### src/rtl/serial_full_adder.sv
// ---------------------------------------------------------------------------
// serial_full_adder
//
// Bit-serial adder: one full-adder cell with a registered carry. Operands are
// latched on an accepted start and consumed LSB-first, one bit per cycle, over
// W cycles. The result appears with a one-cycle done pulse and is held until
// the next accepted start.
//
// This block is the inverse of the full-subtractor cell: adding the subtrahend
// back to a difference recovers the minuend.
//
// Optional build macro: SERIAL_FULL_ADDER_SUB_EN
//   When defined, a 'sub' input is added. sub=1 computes a - b by loading ~b
//   and seeding the carry with 1. cout is then the no-borrow flag
//   (1 when a >= b unsigned). sub=0 is plain addition.
//   When undefined, the block only adds, which matches sub=0.
//
// Parameters:
//   W      operand/result width, 1..32
//
// Ports:
//   clk    rising-edge clock
//   rst    synchronous active-high reset; aborts any operation in progress
//   start  request; sampled only in IDLE or in the done cycle
//   sub    (macro only) subtract select, latched with the operands
//   a, b   operands, latched when start is accepted
//   busy   high while the serial operation runs (W cycles)
//   done   one-cycle pulse when sum/cout become valid
//   sum    result, held until the next accepted start
//   cout   final carry (no-borrow when subtracting), held with sum
// ---------------------------------------------------------------------------
module serial_full_adder #(
    parameter int W = 4
) (
    input  logic         clk,
    input  logic         rst,
    input  logic         start,
`ifdef SERIAL_FULL_ADDER_SUB_EN
    input  logic         sub,
`endif
    input  logic [W-1:0] a,
    input  logic [W-1:0] b,
    output logic         busy,
    output logic         done,
    output logic [W-1:0] sum,
    output logic         cout
);

    localparam int CNT_W = $clog2(W) + 1;

    typedef enum logic [1:0] {
        IDLE = 2'd0,
        RUN  = 2'd1,
        DONE = 2'd2
    } state_t;

    state_t state, state_nxt;

    // Serial datapath registers
    logic [W-1:0]     a_sh;
    logic [W-1:0]     b_sh;
    logic [W-1:0]     res;
    logic             carry;
    logic [CNT_W-1:0] cnt;

    // Combinational helpers
    logic             accept;
    logic             last;
    logic             s;
    logic             carry_nxt;
    logic [W-1:0]     res_nxt;
    logic [W-1:0]     b_load;
    logic             carry_init;

    // -----------------------------------------------------------------------
    // Operand conditioning: subtraction is a + ~b + 1, so the inverted operand
    // and the seeded carry are chosen at load time and the cell never changes.
    // -----------------------------------------------------------------------
    always_comb begin
        b_load     = b;
        carry_init = 1'b0;
`ifdef SERIAL_FULL_ADDER_SUB_EN
        if (sub) begin
            b_load     = ~b;
            carry_init = 1'b1;
        end
`endif
    end

    // -----------------------------------------------------------------------
    // Full-adder cell and result shift. The new sum bit enters at the MSB so
    // that after W shifts the LSB-first stream lines up as a normal word.
    // -----------------------------------------------------------------------
    always_comb begin
        s         = a_sh[0] ^ b_sh[0] ^ carry;
        carry_nxt = (a_sh[0] & b_sh[0]) | (a_sh[0] & carry) | (b_sh[0] & carry);
        res_nxt   = (res >> 1) | (W'(s) << (W - 1));
        last      = (cnt == CNT_W'(W - 1));
        // The done cycle accepts start exactly like IDLE for back-to-back ops.
        accept    = start && ((state == IDLE) || (state == DONE));
    end

    // -----------------------------------------------------------------------
    // FSM: state register
    // -----------------------------------------------------------------------
    always_ff @(posedge clk) begin
        if (rst) state <= IDLE;
        else     state <= state_nxt;
    end

    // -----------------------------------------------------------------------
    // FSM: next state
    // -----------------------------------------------------------------------
    always_comb begin
        state_nxt = state;
        case (state)
            IDLE:    if (accept) state_nxt = RUN;
            RUN:     if (last)   state_nxt = DONE;
            DONE:    state_nxt = accept ? RUN : IDLE;
            default: state_nxt = IDLE;
        endcase
    end

    assign busy = (state == RUN);
    assign done = (state == DONE);

    // -----------------------------------------------------------------------
    // Datapath. Start during RUN is ignored because accept is only true in
    // IDLE/DONE. sum/cout load only on the last RUN cycle (entry to DONE), so
    // partial results never become visible.
    // -----------------------------------------------------------------------
    always_ff @(posedge clk) begin
        if (rst) begin
            a_sh  <= '0;
            b_sh  <= '0;
            res   <= '0;
            carry <= 1'b0;
            cnt   <= '0;
            sum   <= '0;
            cout  <= 1'b0;
        end else if (accept) begin
            a_sh  <= a;
            b_sh  <= b_load;
            res   <= '0;
            carry <= carry_init;
            cnt   <= '0;
        end else if (state == RUN) begin
            a_sh  <= a_sh >> 1;
            b_sh  <= b_sh >> 1;
            res   <= res_nxt;
            carry <= carry_nxt;
            cnt   <= cnt + CNT_W'(1);
            if (last) begin
                sum  <= res_nxt;
                cout <= carry_nxt;
            end
        end
    end

endmodule

### config.mk
export PLATFORM = ihp-sg13g2
export DESIGN_NAME = serial_full_adder
export DESIGN_NICKNAME = d
export VERILOG_FILES = /design/src/rtl/serial_full_adder.sv
export SDC_FILE = /design/constraint.sdc
export NUM_CORES = 1
export LEC_CHECK = 0
export BUFFER_PORTS_ARGS = -buffer_cell sg13g2_buf_2
export CAP_MARGIN = 30
export CORE_AREA = 20 20 83 86
export DETAILED_ROUTE_END_ITERATION = 7
export DIE_AREA = 0 0 103 106
export PLACE_DENSITY = 0.79
export SETUP_SLACK_MARGIN = 0.2
export SLEW_MARGIN = 20
export SYNTH_ARGS = -nofsm -noshare
export SYNTH_HDL_FRONTEND = slang
export SYNTH_SLANG_ARGS = --single-unit
### constraint.sdc
create_clock -name clk -period 2.1 [get_ports clk]
set_clock_uncertainty 0.1 [all_clocks]
set_input_delay 0.105 -clock clk [delete_from_list [all_inputs] [get_ports clk]]
set_output_delay 0.105 -clock clk [all_outputs]
set_load 0.02 [all_outputs]
==> results of run 1 <==
logic make-up (layout without fill, tap and decap cells):
family                    Yosys count  after routing  synth area share, %
and+or+nand+nor                    56             56                 24.4
DFF                                22             22                 57.1
AOI/OAI and AO/OA                  19             19                 9.32
buffers and inverters               6             40                 3.75
xor gates and xnor gates            4              4                 3.08
muxes                               2              2                 1.92
other                               1             22                0.385
worst min path at each step:
stage	start	end	cells past startpoint
3_5_place_dp	rst	a_sh[2]$_SDFFE_PP0P_	2
4_1_cts	a[3]	a_sh[3]$_SDFFE_PP0P_	3
5_1_grt	res[1]$_SDFFE_PP0P_	sum[0]$_SDFFE_PP0P_	2
6_report	sum[0]$_SDFFE_PP0P_	sum[0]$_SDFFE_PP0P_	2
3_3_place_gp	rst	a_sh[3]$_SDFFE_PP0P_	2
2_1_floorplan	rst	b_sh[2]$_SDFFE_PP0P_	1
cell usage after synthesis (all sizes together):
| cell type | number |
|---|---|
| nand2 | 21 |
| buf | 5 |
| xnor2 | 3 |
| xor2 | 1 |
| a21oi | 13 |
| o21ai | 4 |
| nand2b | 5 |
| nor3 | 4 |
| and3 | 1 |
| dfrbpq | 22 |
| nor2b | 2 |
| mux2 | 2 |
| nor4 | 3 |
| tiehi | 1 |
| a22oi | 2 |
| inv | 1 |
| nor2 | 19 |
| or3 | 1 |
where the power goes:
group / internal, mW / total, mW / switching, mW
Sequential: 0.582 / 0.590 / 0.00795
Clock: 0.0504 / 0.137 / 0.0867
Combinational: 0.0334 / 0.0688 / 0.0353
Total: 0.666 / 0.796 / 0.130
layer usage:
metal   global-route usage [%]  wire (microns)  up-vias
Metal5                       0               0        -
Metal4                       0              86        0
Metal3                    6.09            1210       21
Metal2                    12.1            1640      352
Metal1                       -               -      469
critical path, stage by stage, from the launching register on:
cell	delay [ns]
dfrbpq_1	0.19
nand2b_2	0.15
buf_1	0.16
inv_2	0.08
mux2_1	0.17
nor2_1	0.06
nor3_1	0.04
dlygate4sd3_1	0.38
registers in the layout, summed over array words and instances, names as in the netlist:
name	flops
carry	1
res	3
cout	1
b_sh	4
sum	4
state	2
a_sh	4
cnt	3
per-stage QoR:
| stage | hold slack, ns | cell area (sq um) | utilization (%) | total power, mW | cells |
|---|---|---|---|---|---|
| after floorplan | 0.0637 | 2040 | - | 0.642 | 131 |
| after global placement | 0.150 | 2170 | 57.4 | 0.655 | 148 |
| after detailed placement | 0.156 | 2170 | 57.4 | 0.657 | 148 |
| after CTS | 0.000597 | 2350 | 62.4 | 0.798 | 163 |
| after global routing | 0.223 | 2390 | 63.2 | 0.821 | 165 |
| final | 0.207 | 2390 | 63.2 | 0.796 | 165 |
area by class of cell:
type | count | area share [%]
clock inverters | 2 | 0.456
inverters | 1 | 0.304
multi-input cells | 81 | 30.6
repair buffers | 32 | 14.8
clock buffers | 5 | 1.90
flip-flops and latches | 22 | 45.2
tie cells | 22 | 6.69
placed cells by master (no fill, tap or decap):
cell type,Yosys,final
xnor2_1,3,3
inv_1,0,2
tiehi,1,22
nand2b_2,1,1
and3_1,1,1
or3_1,1,1
nand2b_1,4,4
nor3_1,3,3
dfrbpq_1,22,22
nand2_1,21,21
o21ai_1,4,4
nor3_2,1,1
a21oi_1,13,13
a22oi_1,2,2
dlygate4sd3_1,0,10
nor2b_1,2,2
nor2_1,19,19
inv_2,1,1
buf_2,2,22
mux2_1,2,2
xor2_1,1,1
buf_1,1,5
nor4_1,3,3
==> results.tsv, run 1 <==
stage	metric	value	unit
floorplan	DIE HEIGHT	106	microns
synth	Synth Register Bits	22	
worst_setup_path	CP Launch Point	state[1]$_SDFFE_PP0P_	
pwr	power per cell area	334	mW/mm^2
worst_hold_path	worst min path class	flop to flop	
synth	Synth warnings	1	
route	Via Count	842	
worst_setup_path	critical path arrival	1.44	ns
floorplan	Die ar.	0.0109	sq mm
floorplan	# rows	16	
worst_setup_path	Setup crit start kind	flop	
synth	count of different cell masters after synthesis	23	
synth	register area share after synthesis	57.1	%
timing	fin crit period	1.45	ns
placement	dpl ws	0.896	ns
pwr	Leak	95.7	nW
route	DR pass1 iterations	4	
worst_setup_path	CP required	2.09	ns
placement	post-detail-place hpwl	2290	microns
timing	relative slew slack	90.8	%
worst_setup_path	crit path capture	a_sh[2]$_SDFFE_PP0P_	
timing	max-fanout violation count	0	
cts	Clock Tree Buf Depth	2	
synth	average size of a mapped cell	17.2	sq um
synth	synth top area cells	dfrbpq_1 (57%), nand2_1 (8.1%), nor2_1 (7.3%)	
global_routing	total grt overflow	0	
timing	RSZ-0062 raised after global routing	no	
timing	max-slew violation count	0	
synth	share of the synthesized area in the top cell type	57.1	%
outcome	status	finished clean	
cts	TritonCTS Sinks	22	
global_routing	GRT Util Overall	4.32	%
global_routing	first-pass GRT wire length	4950	microns
global_routing	number of global-route vias before repair	863	
synth	cell area after synthesis	0.00189	sq mm
timing	worst setup margin	0.652	ns
pwr	peak supply drop	1790	uV
cts	H-tree Lvls	2	
finish	Multi-input gate area	731	sq um
finish	synth-to-layout area growth	26.4	%
synth	leading area contributor after synthesis	dfrbpq_1	
timing	Least-Margin Pin Slew	0.231	ns
global_routing	pin count of the biggest net entering global routing	9	
cts	CTS Hold Bufs	8	
floorplan	Die W	103	microns
timing	Max Clock Freq	691	MHz
worst_setup_path	slack of the worst reg-to-reg path	0.65	ns
route	DRC	0	
run	max cap viols	0	
route	Detail Route Antenna Nets	0	
cts	# resized after CTS	0	
finish	Final nets	176	
floorplan	Initial Util	50.0	%
timing	final period utilization	69.0	%
route	Initial DRC Count	47	
global_routing	initial antenna violation count	0	
finish	Antenna Cells	0	
timing	final setup violation count	0	
finish	share of cells above drive strength 1	15.2	%
worst_setup_path	CP Capture Type	flop	
cts	Clk Latency, worst-skew pair	0.20	ns
cts	CTS clk-pin slew, worst paths	0.06	ns
route	Vias per Instance	5.10	
worst_setup_path	CP max FO	8	
placement	final RePlAce weighted congestion	0.495	
worst_setup_path	Critical R2R Launch	state[1]$_SDFFE_PP0P_	
cts	root buffer cell	buf_2	
timing	Final Hold Viols	0	
cts	CTS Buf Count	5	
timing	Setup TNS	0	ns
finish	filler cell count	211	
floorplan	Tapcell Cnt	0	
worst_setup_path	Crit Path Class	flop to flop	
route	routed length per placed instance	17.8	microns
cts	Post-CTS Setup Bufs	0	
floorplan	Ports	18	
cts	CTS tree	done	
floorplan	core area	0.00377	sq mm
finish	register area	0.00108	sq mm
route	DRT Wirelength	2930	microns
synth	Synth Instances	110	
worst_setup_path	FF-to-FF path depth	7	
worst_setup_path	Reg2Reg Capture Point	a_sh[2]$_SDFFE_PP0P_	
placement	Port Buf Inserts	17	
(Power assumes the default switching activity.)
==> run 2, diff against run 1 <==
==> constraint.sdc (replaced) <==
create_clock -name clk -period 1.49 [get_ports clk]
set_clock_uncertainty 0.1 [all_clocks]
set_input_delay 0.0745 -clock clk [delete_from_list [all_inputs] [get_ports clk]]
set_output_delay 0.0745 -clock clk [all_outputs]
set_load 0.02 [all_outputs]
==> run 2 against run 1 <==
Cell count increased by 1.8%. Setup slack got worse by 0.35 ns. Die area unchanged. Cell area increased by 1.1%. Power increased by 42%. Hold slack got worse by 0.14 ns. Non-clock buffer count increased by 3. Sequential power increased by 41%. Critical endpoint is now a_sh[3]$_SDFFE_PP0P_.
==> results.tsv, run 2 (synthesis results as in run 1) <==
stage	metric	value	unit	change
worst_setup_path	CP Buf/Inv Count	2		was 3
timing	RSZ-0062 raised after global routing	no		unchanged
worst_setup_path	CP delay by family, top	buffers and inverters		unchanged
timing	fin crit period	1.19	ns	was 1.45 ns
worst_setup_path	Crit Path Class	flop to flop		unchanged
floorplan	Initial Util	50.0	%	unchanged
pwr	Leak	93.8	nW	was 95.7 nW
worst_setup_path	Critical Path Max Stage Delay	0.36	ns	was 0.38 ns
timing	relative slew slack	92.2	%	was 90.8%
timing	max-fanout violation count	0		unchanged
route	routed length per placed instance	18.3	microns	was 17.8 microns
cts	CTS clk-pin slew, worst paths	0.07	ns	was 0.06 ns
worst_setup_path	CP Capture Type	flop		unchanged
floorplan	Ports	18		unchanged
cts	CTS Buf Count	5		unchanged
worst_hold_path	worst min path class	input port to flop		was flop to flop
finish	largest registers	a_sh: 4 flops, b_sh: 4 flops, sum: 4 flops		unchanged
timing	worst setup margin	0.300	ns	was 0.652 ns
route	DRC	0		unchanged
placement	post-detail-place hpwl	2270	microns	was 2290 microns
timing	Least-Margin Pin Slew	0.196	ns	was 0.231 ns
timing	max-slew violation count	0		unchanged
route	DR pass1 iterations	4		unchanged
global_routing	first-pass GRT wire length	5030	microns	was 4950 microns
placement	Placed Area	0.00217	sq mm	unchanged
pwr	power per cell area	468	mW/mm^2	was 334 mW/mm^2
finish	share of cells above drive strength 1	16.1	%	was 15.2%
global_routing	total grt overflow	0		unchanged
finish	Antenna Cells	0		unchanged
finish	commonest cells after routing, fill and taps aside	tiehi (22), buf_2 (22), nand2_1 (21), dfrbpq_1 (21), nor2_1 (19)		was dfrbpq_1 (22), tiehi (22), buf_2 (22)
cts	root buffer cell	buf_2		unchanged
timing	final setup violation count	0		unchanged
finish	Layout Cells excl Fill	168		was 165
run	max cap viols	0		unchanged
timing	final period utilization	79.9	%	was 69.0%
route	Via Count	829		was 842
cts	CTS tree	done		unchanged
floorplan	Tapcell Cnt	0		unchanged
worst_setup_path	Critical Path, Cell by Cell	nand2b_2 > inv_2 > nor2_1 > a22oi_1 > nor2_1 > dlygate4sd3_1		was nand2b_2 > buf_1 > inv_2 > mux2_1 > nor2_1 > nor3_1 > dlygate4sd3_1
timing	Hold WS	0.0694	ns	was 0.207 ns
global_routing	GRT Util Overall	4.34	%	was 4.32%
floorplan	Die ar.	0.0109	sq mm	unchanged
route	DRT Wirelength	3080	microns	was 2930 microns
worst_setup_path	Setup crit start kind	flop		unchanged
timing	Max Clock Freq	840	MHz	was 691 MHz
floorplan	core area	0.00377	sq mm	unchanged
placement	Port Buf Inserts	17		unchanged
route	Vias per Instance	4.93		was 5.10
route	Metal2 wire length	1720	microns	was 1640 microns
global_routing	pin count of the biggest net entering global routing	9		unchanged
worst_setup_path	critical path arrival	1.18	ns	was 1.44 ns
worst_setup_path	CP max-delay cell	dlygate4sd3_1		unchanged
route	Detail Route Antenna Nets	0		unchanged
floorplan	# rows	16		unchanged
pwr	peak supply drop	3760	uV	was 1790 uV
finish	filler cell count	210		was 211
cts	Clock Tree Buf Depth	2		unchanged
finish	synth-to-layout area growth	27.9	%	was 26.4%
route	Initial DRC Count	31		was 47
finish	final cell area excluding filler cells	0.00241	sq mm	was 0.00239 sq mm
cts	H-tree Lvls	2		unchanged
placement	Placed Cells	148		unchanged
finish	Final nets	179		was 176
timing	Final Hold Viols	0		unchanged
route	Metal4 routed WL	20	microns	was 86 microns
global_routing	initial antenna violation count	0		unchanged
outcome	status	finished clean		unchanged
cts	TritonCTS Sinks	22		unchanged
timing	Setup TNS	0	ns	unchanged
floorplan	Die W	103	microns	unchanged
cts	Clk Latency, worst-skew pair	0.20	ns	about the same
placement	dpl ws	0.440	ns	was 0.896 ns
floorplan	DIE HEIGHT	106	microns	unchanged
worst_setup_path	CP required	1.48	ns	was 2.09 ns
route	Metal3 Wirelength	1330	microns	was 1210 microns
worst_setup_path	Worst path most repeated cell	nor2_1		
worst_setup_path	CP max FO	5		was 8
placement	final RePlAce weighted congestion	0.495		about the same
global_routing	number of global-route vias before repair	864		was 863
-- run 2: path summary, 6_finish.rpt --
check | end | startpoint | cells past startpoint | slack, ns
max | a_sh[3]$_SDFFE_PP0P_ | state[1]$_SDFFE_PP0P_ | 6 | 0.30
min | b_sh[3]$_SDFFE_PP0P_ | start | 4 | 0.07
max reg2reg | a_sh[3]$_SDFFE_PP0P_ | state[1]$_SDFFE_PP0P_ | 6 | 0.30
min reg2reg | sum[0]$_SDFFE_PP0P_ | res[1]$_SDFFE_PP0P_ | 2 | 0.20
-- run 2: cell type report --
class / instances / area (sq um) / share of cell area, %
clock buffer: 5 / 45.4 / 1.88
clock inverter: 2 / 10.9 / 0.451
inverter: 1 / 7.26 / 0.301
multi-input combinational: 81 / 735 / 30.5
sequential: 22 / 1080 / 44.7
tie: 22 / 160 / 6.62
timing repair buffer: 35 / 376 / 15.6
-- run 2: metrics by stage --
stage	power, mW	utilization (%)
after floorplan	0.905	-
after global placement	0.923	57.4
after detailed placement	0.925	57.4
after CTS	1.13	63.2
after global routing	1.17	63.9
final	1.13	63.9
-- run 2: timing repair --
action	CTS	global route
setup buffers	0	3
hold buffers	10	0
hold endpoints to repair	9	0
endpoints found under the setup margin	0	1
gates resized for setup	0	2
-- run 2: tightest hold or removal path: stages --
cell and delay [ns]:
buf_2 0.06, nor2b_2 0.11, nand2_1 0.05, a21oi_1 0.05
-- run 2: per-layer routing --
| metal | global-route usage [%] | vias up | part of all wire (%) |
|---|---|---|---|
| Metal1 | - | 474 | - |
| Metal2 | 11.4 | 351 | 56 |
| Metal3 | 6.71 | 4 | 43 |
| Metal4 | 0 | 0 | 0.65 |
| Metal5 | 0 | - | 0 |
-- run 2: report_power, final --
part,internal [mW],switching [mW]
clock,0.0711,0.124
sequential,0.821,0.0116
combinational,0.0486,0.0513
total,0.941,0.187
==> run 3, diff against run 2 <==
--- a/config.mk
+++ b/config.mk
@@ -5,6 +5,7 @@
 export SDC_FILE = /design/constraint.sdc
 export NUM_CORES = 1
 export LEC_CHECK = 0
+export ABC_AREA = 1
 export BUFFER_PORTS_ARGS = -buffer_cell sg13g2_buf_2
 export CAP_MARGIN = 30
 export CORE_AREA = 20 20 83 86
==> constraint.sdc (replaced) <==
create_clock -name clk -period 1.14 [get_ports clk]
set_clock_uncertainty 0.1 [all_clocks]
set_input_delay 0.057 -clock clk [delete_from_list [all_inputs] [get_ports clk]]
set_output_delay 0.057 -clock clk [all_outputs]
set_load 0.02 [all_outputs]
==> run 3 against run 2 <==
Register-to-register slack got worse by 0.09 ns. Highest routed layer unchanged. Clock-buffer cell count unchanged. Die area unchanged. Core utilization increased by 6.5 points. Largest power group unchanged. Critical path type unchanged. Sequential share of layout area decreased by 3.9 points. Synthesized area increased by 0.38%.
==> results.tsv, run 3 <==
stage	metric	value	unit	change
timing	Setup TNS	0	ns	unchanged
finish	most common cell after layout, fill and taps aside	buf_2		
cts	Clock Tree Buf Depth	2		unchanged
timing	fin crit period	0.934	ns	was 1.19 ns
synth	register area share after synthesis	56.9	%	was 57.1%
synth	Synth Instances	122		was 110
floorplan	Die W	103	microns	unchanged
synth	leading area contributor after synthesis	dfrbpq_1		unchanged
timing	Max Clock Freq	1070	MHz	was 840 MHz
global_routing	initial antenna violation count	0		unchanged
timing	Least-Margin Pin Slew	0.196	ns	about the same
synth	top-count cell post-synth	nand2_1		was dfrbpq_1
route	Via Count	1010		was 829
floorplan	Ports	18		unchanged
floorplan	# rows	16		unchanged
cts	root buffer cell	buf_2		unchanged
global_routing	GRT Util Overall	4.80	%	was 4.34%
synth	cell area after synthesis	0.00189	sq mm	about the same
timing	max-slew violation count	0		unchanged
pwr	Seq pwr share	72.0	%	was 73.8%
finish	Final nets	208		was 179
cts	TritonCTS Sinks	22		unchanged
cts	H-tree Lvls	2		unchanged
pwr	power per cell area	573	mW/mm^2	was 468 mW/mm^2
floorplan	DIE HEIGHT	106	microns	unchanged
finish	Layout Utilization	70.4	%	was 63.9%
route	Vias per Instance	5.13		was 4.93
timing	Final Hold Viols	0		unchanged
global_routing	first-pass GRT wire length	5680	microns	was 5030 microns
finish	synth-to-layout area growth	40.3	%	was 27.9%
timing	max-fanout violation count	0		unchanged
run	max cap viols	0		unchanged
timing	final period utilization	81.9	%	was 79.9%
placement	final RePlAce weighted congestion	0.479		was 0.495
timing	Hold WS	0.0125	ns	was 0.0694 ns
route	routed length per placed instance	19.0	microns	was 18.3 microns
global_routing	pin count of the biggest net entering global routing	9		unchanged
synth	share of the synthesized area in the top cell type	56.9	%	was 57.1%
worst_setup_path	CP Buf/Inv Count	3		was 2
floorplan	Initial Util	50.2	%	was 50.0%
floorplan	Tapcell Cnt	0		unchanged
route	DRC	0		unchanged
global_routing	total grt overflow	0		unchanged
floorplan	core area	0.00377	sq mm	unchanged
synth	count of different cell masters after synthesis	17		was 23
route	Initial DRC Count	65		was 31
synth	synth top area cells	dfrbpq_1 (57%), nand2_1 (8.8%), nor2_1 (7.3%)		was dfrbpq_1 (57%), nand2_1 (8.1%), nor2_1 (7.3%)
timing	relative slew slack	92.2	%	about the same
route	DRT Wirelength	3750	microns	was 3080 microns
finish	largest registers	a_sh: 4 flops, b_sh: 4 flops, sum: 4 flops		unchanged
cts	CTS clk-pin slew, worst paths	0.07	ns	about the same
worst_setup_path	Critical Path, Cell by Cell	inv_4 > nor2_2 > buf_8 > buf_1 > a22oi_1 > a21oi_1		was nand2b_2 > inv_2 > nor2_1 > a22oi_1 > nor2_1 > dlygate4sd3_1
worst_setup_path	CP required	1.11	ns	was 1.48 ns
worst_setup_path	CP max FO	4		was 5
placement	post-detail-place hpwl	2560	microns	was 2270 microns
global_routing	number of global-route vias before repair	977		was 864
finish	Antenna Cells	0		unchanged
worst_setup_path	CP max-delay cell	dfrbpq_2		was dlygate4sd3_1
synth	ys flop type	dfrbpq_1		unchanged
synth	average size of a mapped cell	15.5	sq um	was 17.2 sq um
worst_setup_path	CP Capture Type	flop		unchanged
pwr	Comb pwr share	11.2	%	was 8.9%
floorplan	Die ar.	0.0109	sq mm	unchanged
cts	CTS Buf Count	5		unchanged
timing	final setup violation count	0		unchanged
synth	synth cell count leaders	nand2_1 (23), dfrbpq_1 (22), nor2_1 (19)		was dfrbpq_1 (22), nand2_1 (21), nor2_1 (19)
worst_hold_path	worst min path class	input port to flop		unchanged
worst_setup_path	Critical Path Max Stage Delay	0.24	ns	was 0.36 ns
finish	share of cells above drive strength 1	24.4	%	was 16.1%
timing	RSZ-0062 raised after global routing	yes		was no
route	DR pass1 iterations	4		unchanged
pwr	Net Sw Frac	17.6	%	was 16.6%
outcome	status	finished clean		unchanged
worst_setup_path	Setup crit start kind	flop		unchanged
route	Detail Route Antenna Nets	0		unchanged
cts	Clk Latency, worst-skew pair	0.20	ns	about the same
worst_setup_path	Crit Path Class	flop to flop		unchanged
pwr	Int Pwr	1.26	mW	was 941 uW
pwr	Leak	86.1	nW	was 93.8 nW
cts	CTS tree	done		unchanged
worst_setup_path	CP delay by family, top	flip-flops		was buffers and inverters
finish	commonest cells after routing, fill and taps aside	buf_2 (24), tiehi (22), nand2_1 (19)		was tiehi (22), buf_2 (22), nand2_1 (21), dfrbpq_1 (21), nor2_1 (19)
synth	Synth Register Bits	22		unchanged
pwr	Psw	268	uW	was 187 uW
worst_setup_path	critical path arrival	0.90	ns	was 1.18 ns
placement	Port Buf Inserts	17		unchanged
pwr	Clk network pwr share	16.8	%	was 17.3%
synth	Synth warnings	1		unchanged
pwr	peak supply drop	5960	uV	was 3760 uV
worst_setup_path	slack of the worst reg-to-reg path	0.21	ns	was 0.30 ns
## run 3: logic make-up (layout without fill, tap and decap cells)
group | count (synthesis) | count (layout) | share of synthesized area (%)
and+or+nand+nor | 63 | 63 | 26.6
DFF | 22 | 22 | 56.9
AOI/OAI and AO/OA | 20 | 20 | 9.86
buffers and inverters | 14 | 68 | 4.69
xor gates and xnor gates | 2 | 2 | 1.53
other | 1 | 22 | 0.383
## run 3: final timing paths
path / start / endpoint / cells after the start
min: b[2] / b_sh[2]$_SDFFE_PP0P_ / 5
max: state[0]$_SDFFE_PP0P_ / a_sh[0]$_SDFFE_PP0P_ / 6
min reg2reg: res[3]$_SDFFE_PP0P_ / sum[2]$_SDFFE_PP0P_ / 2
max reg2reg: state[0]$_SDFFE_PP0P_ / a_sh[0]$_SDFFE_PP0P_ / 6
## run 3: power by group through the flow
stage	registers, mW	logic, mW	clock network (mW)
floorplan	1.11	0.0773	0
global placement	1.11	0.108	0
detailed placement	1.11	0.110	0
CTS	1.09	0.134	0.264
global route	1.10	0.190	0.287
finish	1.10	0.171	0.256
## run 3: through the flow
step                std cells  area (sq um)  power (mW)  worst slack (ns)
finish                    197          2660        1.52             0.206
detailed placement        162          2210        1.22             0.104
floorplan                 143          2050        1.19             0.219
global placement          162          2210        1.22             0.136
global route              197          2660        1.57             0.155
CTS                       181          2470        1.49             0.164
## run 3: final cells by class
type                       instances  area, sq um
tie                               22          160
sequential                        22         1090
clock inverter                     2         10.9
fill                             178         1120
clock buffer                       5         45.4
timing repair buffer              49          528
multi-input combinational         85          757
inverter                          12         72.6
## run 3: metal layers
metal   up-vias  track usage (%)  wire (microns)
Metal1      535                -               -
Metal2      444             13.0            2140
Metal3       31             7.08            1420
Metal4        0                0             194
Metal5        -                0               0
## run 3: worst reg2reg max path: stages (launching register included)
cell,delay (ns)
dfrbpq_2,0.24
inv_4,0.04
nor2_2,0.10
buf_8,0.11
buf_1,0.07
a22oi_1,0.06
a21oi_1,0.08
## run 3: what timing repair did
action / CTS / global route
gates cloned: 0 / 0
hold buffers: 9 / 0
setup buffers: 3 / 16
setup endpoints to repair: 17 / 14
gates resized for setup: 7 / 13
pin swaps: 1 / 8
hold endpoints to repair: 10 / 0
